==> src/rtl/clk_div_monitor_if.sv <==
// rtl/clk_div_monitor_if.sv - bundle of the divided-clock input, fault clear and lock/period status signals
interface clk_div_monitor_if #(
    parameter int CNT_W = 8
);
    logic             clk_div;
    logic             clr_fault;
    logic             locked;
    logic             fault;
    logic [CNT_W-1:0] period;
    logic             period_valid;

    modport master (
        output clk_div,
        output clr_fault,
        input  locked,
        input  fault,
        input  period,
        input  period_valid
    );

    modport slave (
        input  clk_div,
        input  clr_fault,
        output locked,
        output fault,
        output period,
        output period_valid
    );
endinterface

==> src/rtl/clk_div_monitor.sv <==
// rtl/clk_div_monitor.sv - period/lock monitor for the divided PLL clock, sampled in the reference domain
// Optional high-time (duty) check is built when CLK_DIV_DUTY_CHECK_EN is defined.
module clk_div_monitor #(
    parameter int RATIO      = 4,
    parameter int LOCK_COUNT = 16,
    parameter int TIMEOUT    = 8,
    parameter int CNT_W      = 8
) (
    input  logic              clk_10M_ref,
    input  logic              rst,
    clk_div_monitor_if.slave  bus
);

    typedef enum logic [1:0] {
        ST_IDLE,
        ST_ACQUIRE,
        ST_LOCKED,
        ST_LOST
    } state_t;

    localparam logic [CNT_W-1:0] CNT_MAX   = '1;
    localparam logic [CNT_W-1:0] CNT_ONE   = CNT_W'(1);
    localparam logic [CNT_W-1:0] CNT_TMO   = CNT_W'(TIMEOUT);
    localparam logic [CNT_W-1:0] CNT_RATIO = CNT_W'(RATIO);
    localparam logic [7:0]       GOOD_LOCK = 8'(LOCK_COUNT);

    logic             r_s1;
    logic             r_s2;
    logic             r_s3;
    logic [CNT_W-1:0] r_cnt;
    logic [7:0]       r_good;
    state_t           r_state;
    logic             r_locked;
    logic             r_fault;
    logic [CNT_W-1:0] r_period;
    logic             r_period_valid;

    logic             w_re;
    logic [CNT_W-1:0] w_meas;
    logic             w_timeout;
    logic             w_derr;
    logic             w_good_per;
    state_t           w_state_n;
    logic [7:0]       w_good_n;
    logic             w_fault_set;
    logic             w_report;

    assign w_re       = r_s2 & ~r_s3;
    assign w_meas     = (r_cnt == CNT_MAX) ? CNT_MAX : (r_cnt + CNT_ONE);
    assign w_timeout  = (r_cnt == CNT_TMO) && !w_re;
    assign w_good_per = w_re && (w_meas == CNT_RATIO) && !w_derr;

    always_ff @(posedge clk_10M_ref or posedge rst) begin
        if (rst) begin
            r_s1  <= 1'b0;
            r_s2  <= 1'b0;
            r_s3  <= 1'b0;
            r_cnt <= '0;
        end else begin
            r_s1 <= bus.clk_div;
            r_s2 <= r_s1;
            r_s3 <= r_s2;
            if (w_re) begin
                r_cnt <= '0;
            end else if (r_cnt != CNT_MAX) begin
                r_cnt <= r_cnt + CNT_ONE;
            end
        end
    end

`ifdef CLK_DIV_DUTY_CHECK_EN
    logic             w_fe;
    logic [CNT_W-1:0] r_hcnt;
    logic             r_derr;

    assign w_fe   = ~r_s2 & r_s3;
    assign w_derr = r_derr;

    // The re cycle itself is a high cycle, so the count restarts at 1 rather than 0.
    always_ff @(posedge clk_10M_ref or posedge rst) begin
        if (rst) begin
            r_hcnt <= '0;
            r_derr <= 1'b0;
        end else begin
            if (w_re) begin
                r_hcnt <= CNT_ONE;
            end else if (r_s2 && (r_hcnt != CNT_MAX)) begin
                r_hcnt <= r_hcnt + CNT_ONE;
            end
            if (w_re) begin
                r_derr <= 1'b0;
            end else if (w_fe && (r_hcnt != CNT_W'(RATIO / 2))) begin
                r_derr <= 1'b1;
            end
        end
    end
`else
    assign w_derr = 1'b0;
`endif

    always_comb begin
        w_state_n   = r_state;
        w_good_n    = r_good;
        w_fault_set = 1'b0;
        w_report    = 1'b0;
        case (r_state)
            ST_IDLE: begin
                if (w_re) begin
                    w_state_n = ST_ACQUIRE;
                    w_good_n  = '0;
                end
            end
            ST_ACQUIRE: begin
                if (w_re) begin
                    w_report = 1'b1;
                    if (w_good_per) begin
                        w_good_n = r_good + 8'd1;
                        if (w_good_n == GOOD_LOCK) begin
                            w_state_n = ST_LOCKED;
                        end
                    end else begin
                        w_good_n = '0;
                    end
                end else if (w_timeout) begin
                    w_state_n = ST_IDLE;
                end
            end
            ST_LOCKED: begin
                if (w_re) begin
                    w_report = 1'b1;
                    if (!w_good_per) begin
                        w_state_n   = ST_LOST;
                        w_fault_set = 1'b1;
                    end
                end else if (w_timeout) begin
                    w_state_n   = ST_LOST;
                    w_fault_set = 1'b1;
                end
            end
            ST_LOST: begin
                if (w_re) begin
                    w_state_n = ST_ACQUIRE;
                    w_good_n  = '0;
                end
            end
            default: begin
                w_state_n = ST_IDLE;
                w_good_n  = '0;
            end
        endcase
    end

    // locked follows the next state so it appears one cycle after the locking re.
    always_ff @(posedge clk_10M_ref or posedge rst) begin
        if (rst) begin
            r_state        <= ST_IDLE;
            r_good         <= '0;
            r_locked       <= 1'b0;
            r_fault        <= 1'b0;
            r_period       <= '0;
            r_period_valid <= 1'b0;
        end else begin
            r_state        <= w_state_n;
            r_good         <= w_good_n;
            r_locked       <= (w_state_n == ST_LOCKED);
            r_period_valid <= w_report;
            if (w_report) begin
                r_period <= w_meas;
            end
            if (w_fault_set) begin
                r_fault <= 1'b1;
            end else if (bus.clr_fault) begin
                r_fault <= 1'b0;
            end
        end
    end

    assign bus.locked       = r_locked;
    assign bus.fault        = r_fault;
    assign bus.period       = r_period;
    assign bus.period_valid = r_period_valid;

endmodule

==> src/flat_wrapper.sv <==
// flat-port wrapper written by rule: the top's interface ports become plain ports
module clk_div_monitor_flat 
#(
    parameter int RATIO      = 4,
    parameter int LOCK_COUNT = 16,
    parameter int TIMEOUT    = 8,
    parameter int CNT_W      = 8
)
  (clk_10M_ref, rst, bus_clk_div, bus_clr_fault, bus_locked, bus_fault, bus_period, bus_period_valid);
  clk_div_monitor_if #(.CNT_W(CNT_W)) bus_i ();
  input  logic clk_10M_ref;
  input  logic rst;
  input wire logic [$bits(bus_i.clk_div)-1:0] bus_clk_div;
  input wire logic [$bits(bus_i.clr_fault)-1:0] bus_clr_fault;
  output wire logic [$bits(bus_i.locked)-1:0] bus_locked;
  output wire logic [$bits(bus_i.fault)-1:0] bus_fault;
  output wire logic [$bits(bus_i.period)-1:0] bus_period;
  output wire logic [$bits(bus_i.period_valid)-1:0] bus_period_valid;
  assign bus_i.clk_div = bus_clk_div;
  assign bus_i.clr_fault = bus_clr_fault;
  assign bus_locked = bus_i.locked;
  assign bus_fault = bus_i.fault;
  assign bus_period = bus_i.period;
  assign bus_period_valid = bus_i.period_valid;
  clk_div_monitor #(.RATIO(RATIO), .LOCK_COUNT(LOCK_COUNT), .TIMEOUT(TIMEOUT), .CNT_W(CNT_W)) u_core (.clk_10M_ref(clk_10M_ref), .rst(rst), .bus(bus_i));
endmodule
==> config.mk <==
export PLATFORM = asap7
export DESIGN_NAME = clk_div_monitor_flat
export DESIGN_NICKNAME = d
export VERILOG_FILES = /design/src/rtl/clk_div_monitor_if.sv /design/src/rtl/clk_div_monitor.sv /design/src/flat_wrapper.sv
export SDC_FILE = /design/constraint.sdc
export NUM_CORES = 1
export LEC_CHECK = 0
export BUFFER_PORTS_ARGS = -buffer_cell BUFx2_ASAP7_75t_R
export CORE_ASPECT_RATIO = 0.5
export CORE_MARGIN = 0.75
export CORE_UTILIZATION = 40
export CORNER = WC
export DETAILED_ROUTE_END_ITERATION = 6
export GPL_TIMING_DRIVEN = 0
export HOLD_SLACK_MARGIN = 6.0
export PLACE_DENSITY = 0.64
export SETUP_SLACK_MARGIN = 15.0
export SYNTH_ARGS = -nofsm -noshare
export SYNTH_HDL_FRONTEND = slang
export SYNTH_SLANG_ARGS = --single-unit
==> constraint.sdc <==
# times in ps, capacitances in fF
create_clock -name clk_10M_ref -period 920 [get_ports clk_10M_ref]
set_input_delay 184 -clock clk_10M_ref [delete_from_list [all_inputs] [get_ports clk_10M_ref]]
set_output_delay 184 -clock clk_10M_ref [all_outputs]
set_load 1 [all_outputs]
==> results.ini, run 1 <==
[worst_setup_path]
startpoint_type=flop
crit_top_cell=BUFx6f
cp.arrival_ps=552
end_kind=flop
worstSetupPathType=flop to flop
crit_fanout=8
cp_cell_sequence=BUFx6f > OR5x1 > BUFx6f > OR4x1 > AOI21x1 > AO21x2 > OA211x2 > BUFx6f
crit_path_top_delay_cell=DFFASRHQNx1
critPathRequiredTime_ps=969
cp_slowest_stage_delay_ps=95

[yosys]
dominantRegCellSynth=DFFASRHQNx1
syn_avg_cell_area_um2=0.145
yosysUniqueCellTypes=28
synthArstFlopShare_pct=100
synth-seq-area-share_pct=48.3
ys_seq_elements=32
synthTopCellsByArea=DFFASRHQNx1 48%, INVx1 4.4%, AND2x2 4.2%, NAND2x1 4.2%, OA21x2 3.7%
synth_top_area_cell=DFFASRHQNx1
syn_inst=173
yosysTopAreaCellShare_pct=48.3
ys_warn_count=1
synthesis.area_um2=25.1

[power_and_ir_drop]
p_seq_share_pct=42.7
clock_power_share_pct=28.6
p_leak_nw=309
ir_drop_mv=1.11
powerDensity_mw_per_mm2=2660
p_sw_share_pct=31.1
intPower_mw=0.0540
switchingPower_mw=0.0246
p_comb_share_pct=28.7

[timing]
maxSlewViolCount=0
relSlewSlack_pct=64.2
post-route-period-util_pct=54.7
fmax_ghz=1.99
finalSetupViolCount=0
hold_viol=0
tns_ps=0
skew_ps=5.39
period_needed_ps=503
worst_slew_pin_slew_ps=115
setup_ws_ps=417
rsz0062_at_grt=false

[detailed_routing]
firstDrtPassIters=2
drtIter0Drc=56
wirelength_um=408
avgRoutedWirePerCell_um=1.53
viasPerCell=6.29
remaining_drc_errors=0
m2_length_um=176
routed-wl-m3_um=195
via_count=1674
dr_wl_m4_um=24
ant_nets=0

[clocking]
ctsResizeCount=0
clk_latency_ps=78
cts.path.max_buffers=2
htree_num_levels=2
numCtsBuffers=5
post-cts-setup-buffers=0
clock_sinks=32
cts.clk_slew.worst_paths_ps=30
cts.hold.buffers_added=0
tritoncts=built
cts_root_buf=BUFx4

[finish]
fillers=334
final_nets=230
num_antenna_cells=0
drive_gt1_share_pct=31.4
area_delta_synth_final_pct=18.2
fin_util_pct=49.2

[floorplan]
die_w_um=12.7
core_area_um2=60.4
dieArea_um2=90.2
initial_core_util_pct=41.6
die_y_um=7.10
rows=20
ios=15

[global_routing]
grt_pass1_wl_um=707
grt_max_degree=18
overflow=0
track_usage_pct=6.09
grt_pass1_vias=1600

[worst_hold_path]
hold_path.class=flop to flop

[placed_design]
port_buffers=14
post-place-ws_ps=422
dp_hpwl_um=298
gp_congestion=0.551

[status]
status=finished clean

[job]
drv_cap=0

==> through the flow <==
step	cell area, um^2	hold WS, ps	power, mW	cells
final	29.7	67.5	0.0789	266
after global routing	29.7	70.7	0.0822	266
after CTS	29.7	68.5	0.0796	266
after detailed placement	28.9	68.6	0.0570	259
after global placement	28.6	67.2	0.0565	258
after floorplan	26.4	67.2	0.0523	204
==> critical path: cells and delay by family (launching register included) <==
family	cells	cell delay [ps]
AO/OA/AOI/OAI	3	122
buffers and inverters	3	98
flip-flops	1	95
AND/OR/NAND/NOR	2	158
==> worst paths after layout <==
path / from / to / slack (ps) / depth (start not counted)
min in group asynchronous: rst / u_core.r_good[2] / 126 / 2
hold reg to reg: u_core.r_s1 / u_core.r_s2 / 68 / 1
max in group asynchronous: rst / u_core.bus.period[2] / 691 / 3
hold / removal: u_core.r_s1 / u_core.r_s2 / 68 / 1
setup reg to reg: u_core.r_cnt[0] / u_core.r_good[1] / 417 / 8
setup / recovery: u_core.r_cnt[0] / u_core.r_good[1] / 417 / 8
==> per-layer routing <==
layer  share of wire (%)  global-route usage (%)  vias to the layer above
M1                     -                       -                      645
M2                    43                    14.0                      948
M3                    48                    11.8                       65
M4                   5.9                    2.25                       16
M5                   2.7                    1.86                        0
M6                     0                       0                        0
M7                     0                       0                        -
==> kinds of logic (layout without fill, tap and decap cells) <==
group / count (synthesis) / in the layout / synth area share [%]
buf+inv: 34 / 56 / 8.43
flops: 32 / 32 / 48.3
other cells: 1 / 32 / 0.174
xor+xnor: 2 / 2 / 1.28
simple gates: 66 / 66 / 24.6
compound gates: 38 / 38 / 17.2
==> registers in the layout, summed over array words and instances, names as in the netlist <==
signal                   flops
u_core.bus.fault             1
u_core.bus.locked            1
u_core.bus.period            8
u_core.bus.period_valid      1
u_core.r_cnt                 8
u_core.r_good                8
u_core.r_s1                  1
u_core.r_s2                  1
u_core.r_s3                  1
u_core.r_state               2
==> cell usage after synthesis, types with 4 or more instances <==
master,count
AND2x2,12
AND3x1,6
AND4x1,4
AO21x1,10
AOI21x1,6
BUFx2,4
BUFx6f,5
DFFASRHQNx1,32
INVx1,25
NAND2x1,12
NOR2x1,6
OA21x2,9
OAI21x1,6
OR2x2,8
OR3x1,9
==> power groups by stage <==
stage / sequential, mW / combinational [mW] / clock, mW
2_1_floorplan: 0.0338 / 0.0186 / 0
3_3_place_gp: 0.0343 / 0.0223 / 0
3_5_place_dp: 0.0343 / 0.0227 / 0
4_1_cts: 0.0337 / 0.0228 / 0.0230
5_1_grt: 0.0340 / 0.0243 / 0.0239
6_report: 0.0337 / 0.0227 / 0.0226
==> cell usage in the layout (no fill, tap or decap), types with 4 or more instances in the layout <==
cell type     n
AND3x1        6
AND4x1        4
OR3x1         9
BUFx4         5
OR2x2         8
AOI21x1       6
OA21x2        9
NOR2x1        6
OAI21x1       6
INVx1        24
TIEHIx1      32
AO21x1       10
BUFx2        19
BUFx6f        5
DFFASRHQNx1  32
AND2x2       12
NAND2x1      12
==> final cells by class <==
| cell class | instances | area (um^2) | share of cell area, % |
|---|---|---|---|
| plain buffers | 9 | 1.02 | 3.44 |
| clock buffers | 7 | 0.787 | 2.65 |
| inverters | 25 | 1.11 | 3.73 |
| multi-input cells | 106 | 10.8 | 36.4 |
| flip-flops and latches | 32 | 12.1 | 40.9 |
| well taps | 40 | 1.17 | 3.93 |
| tie cells | 32 | 1.40 | 4.72 |
| repair buffers | 15 | 1.25 | 4.23 |
No activity file was read; power rests on OpenSTA's default activity.
==> run 2: changes to the inputs <==
--- a/config.mk
+++ b/config.mk
@@ -13,7 +13,7 @@
 export DETAILED_ROUTE_END_ITERATION = 6
 export GPL_TIMING_DRIVEN = 0
 export HOLD_SLACK_MARGIN = 6.0
-export PLACE_DENSITY = 0.64
+export PLACE_DENSITY = 0.66
 export SETUP_SLACK_MARGIN = 15.0
 export SYNTH_ARGS = -nofsm -noshare
 export SYNTH_HDL_FRONTEND = slang
==> constraint.sdc (replaced) <==
# times in ps, capacitances in fF
create_clock -name clk_10M_ref -period 410 [get_ports clk_10M_ref]
set_input_delay 82 -clock clk_10M_ref [delete_from_list [all_inputs] [get_ports clk_10M_ref]]
set_output_delay 82 -clock clk_10M_ref [all_outputs]
set_load 1 [all_outputs]
==> results.ini, run 2 (synthesized netlist as in run 1, its figures left out) <==
[worst_setup_path]
cp_cell_sequence=BUFx6f > OR5x1 > BUFx6f > OR4x1 > BUFx3 > AO211x2 > NAND2x1 > OA21x2
crit_path_top_delay_cell=DFFASRHQNx1
rrSetupSlack_ps=-55
worstSetupPathType=flop to flop
cp.arrival_ps=514
end_kind=flop
rr_worst_depth=8
cp_slowest_stage_delay_ps=95
crit_top_cell=BUFx6f
r2r-start=u_core.r_cnt[0]
r2r_end=u_core.r_good[0]
crit_fanout=3
critPathRequiredTime_ps=459
path_buf_inv=3
startpoint_type=flop
cp_top_family=simple AND/OR/NAND/NOR gates

[clocking]
numCtsBuffers=5
htree_num_levels=2
cts.clk_slew.worst_paths_ps=32
clock_sinks=32
cts.path.max_buffers=2
clk_latency_ps=78
cts_root_buf=BUFx4
tritoncts=built

[status]
status=complete, but fails checks
violations=setup timing

[timing]
skew_ps=5.48
maxSlewViolCount=0
worst_slew_pin_slew_ps=107
hold-worst-slack_ps=10.0
hold_viol=0
relSlewSlack_pct=66.5
setup_ws_ps=-55.2
period_needed_ps=465
finalSetupViolCount=26
fmax_ghz=2.15
post-route-period-util_pct=113
rsz0062_at_grt=true

[floorplan]
core_area_um2=60.4
ios=15
die_y_um=7.10
rows=20
initial_core_util_pct=41.6
dieArea_um2=90.2
die_w_um=12.7

[detailed_routing]
avgRoutedWirePerCell_um=1.52
remaining_drc_errors=0
wirelength_um=437
via_count=1759
drtIter0Drc=37
ant_nets=0
viasPerCell=6.13
firstDrtPassIters=2

[finish]
final_cell_mix=32 x DFFASRHQNx1, 32 x TIEHIx1, 29 x BUFx2
num_antenna_cells=0
final_nets=250
stdcell_area_um2=31.9
drive_gt1_share_pct=38.9
area_delta_synth_final_pct=27.3

[global_routing]
grt_max_degree=19
track_usage_pct=6.60
grt_pass1_vias=1668
grt_pass1_wl_um=764
overflow=0

[placed_design]
gp_congestion=0.531
port_buffers=14
place_area_um2=28.9
dp_hpwl_um=300

[worst_hold_path]
hold_path.class=primary input to flop
hold_end=u_core.bus.fault
hold_start=bus_clr_fault
min_path_cells=2

[power_and_ir_drop]
ir_drop_mv=2.96
p_leak_nw=360
powerDensity_mw_per_mm2=5810

[job]
drv_cap=0

-- run 2: stage by stage --
stage                     TNS (ps)  util (%)  total power, mW  setup WS (ps)  instances
after floorplan               -382         -            0.117          -65.6        204
final                         -739      52.9            0.186          -55.2        287
after global placement        -698      47.4            0.126          -85.2        258
after CTS                     -643      52.2            0.187          -52.0        283
after global routing         -1110      52.9            0.194          -68.1        287
after detailed placement      -751      47.9            0.128          -86.8        259
-- run 2: cell type report --
class	count	area [um^2]
fill	329	28.4
sequential	32	12.1
multi-input combinational	106	11.2
timing repair buffer	36	3.11
tie	32	1.40
tap	40	1.17
inverter	25	1.11
buffer	8	0.875
clock buffer	7	0.860
clock inverter	1	0.0729
-- run 2: how the worst max path moves through the flow --
stage	from	slack [ps]	to	depth (start not counted)
after floorplan	u_core.r_cnt[1]	-66	u_core.r_good[1]	7
after global routing	u_core.r_cnt[0]	-68	u_core.r_good[1]	8
after global placement	u_core.r_cnt[1]	-85	u_core.r_good[2]	7
after detailed placement	u_core.r_cnt[1]	-87	u_core.r_good[1]	7
after CTS	u_core.r_cnt[0]	-52	u_core.r_good[0]	8
final	u_core.r_cnt[0]	-55	u_core.r_good[0]	8
-- run 2: timing repair --
action / in CTS / in global routing
hold endpoints to repair: 1 / 0
setup buffers: 16 / 5
hold buffers: 1 / 0
pin swaps: 9 / 5
endpoints found under the setup margin: 25 / 28
gates resized for setup: 10 / 8
-- run 2: power breakdown --
part / total (mW) / internal (mW) / switching (mW)
sequential: 0.0725 / 0.0655 / 0.00685
clock: 0.0555 / 0.0307 / 0.0248
combinational: 0.0577 / 0.0313 / 0.0262
total: 0.186 / 0.128 / 0.0578
-- run 2: metal layers --
| layer | routed length [um] | up-vias | global-route usage (%) |
|---|---|---|---|
| M7 | 0 | - | 0 |
| M6 | 0 | 0 | 0 |
| M5 | 8 | 0 | 1.61 |
| M4 | 30 | 12 | 2.47 |
| M3 | 213 | 69 | 13.0 |
| M2 | 184 | 992 | 15.2 |
| M1 | - | 686 | - |
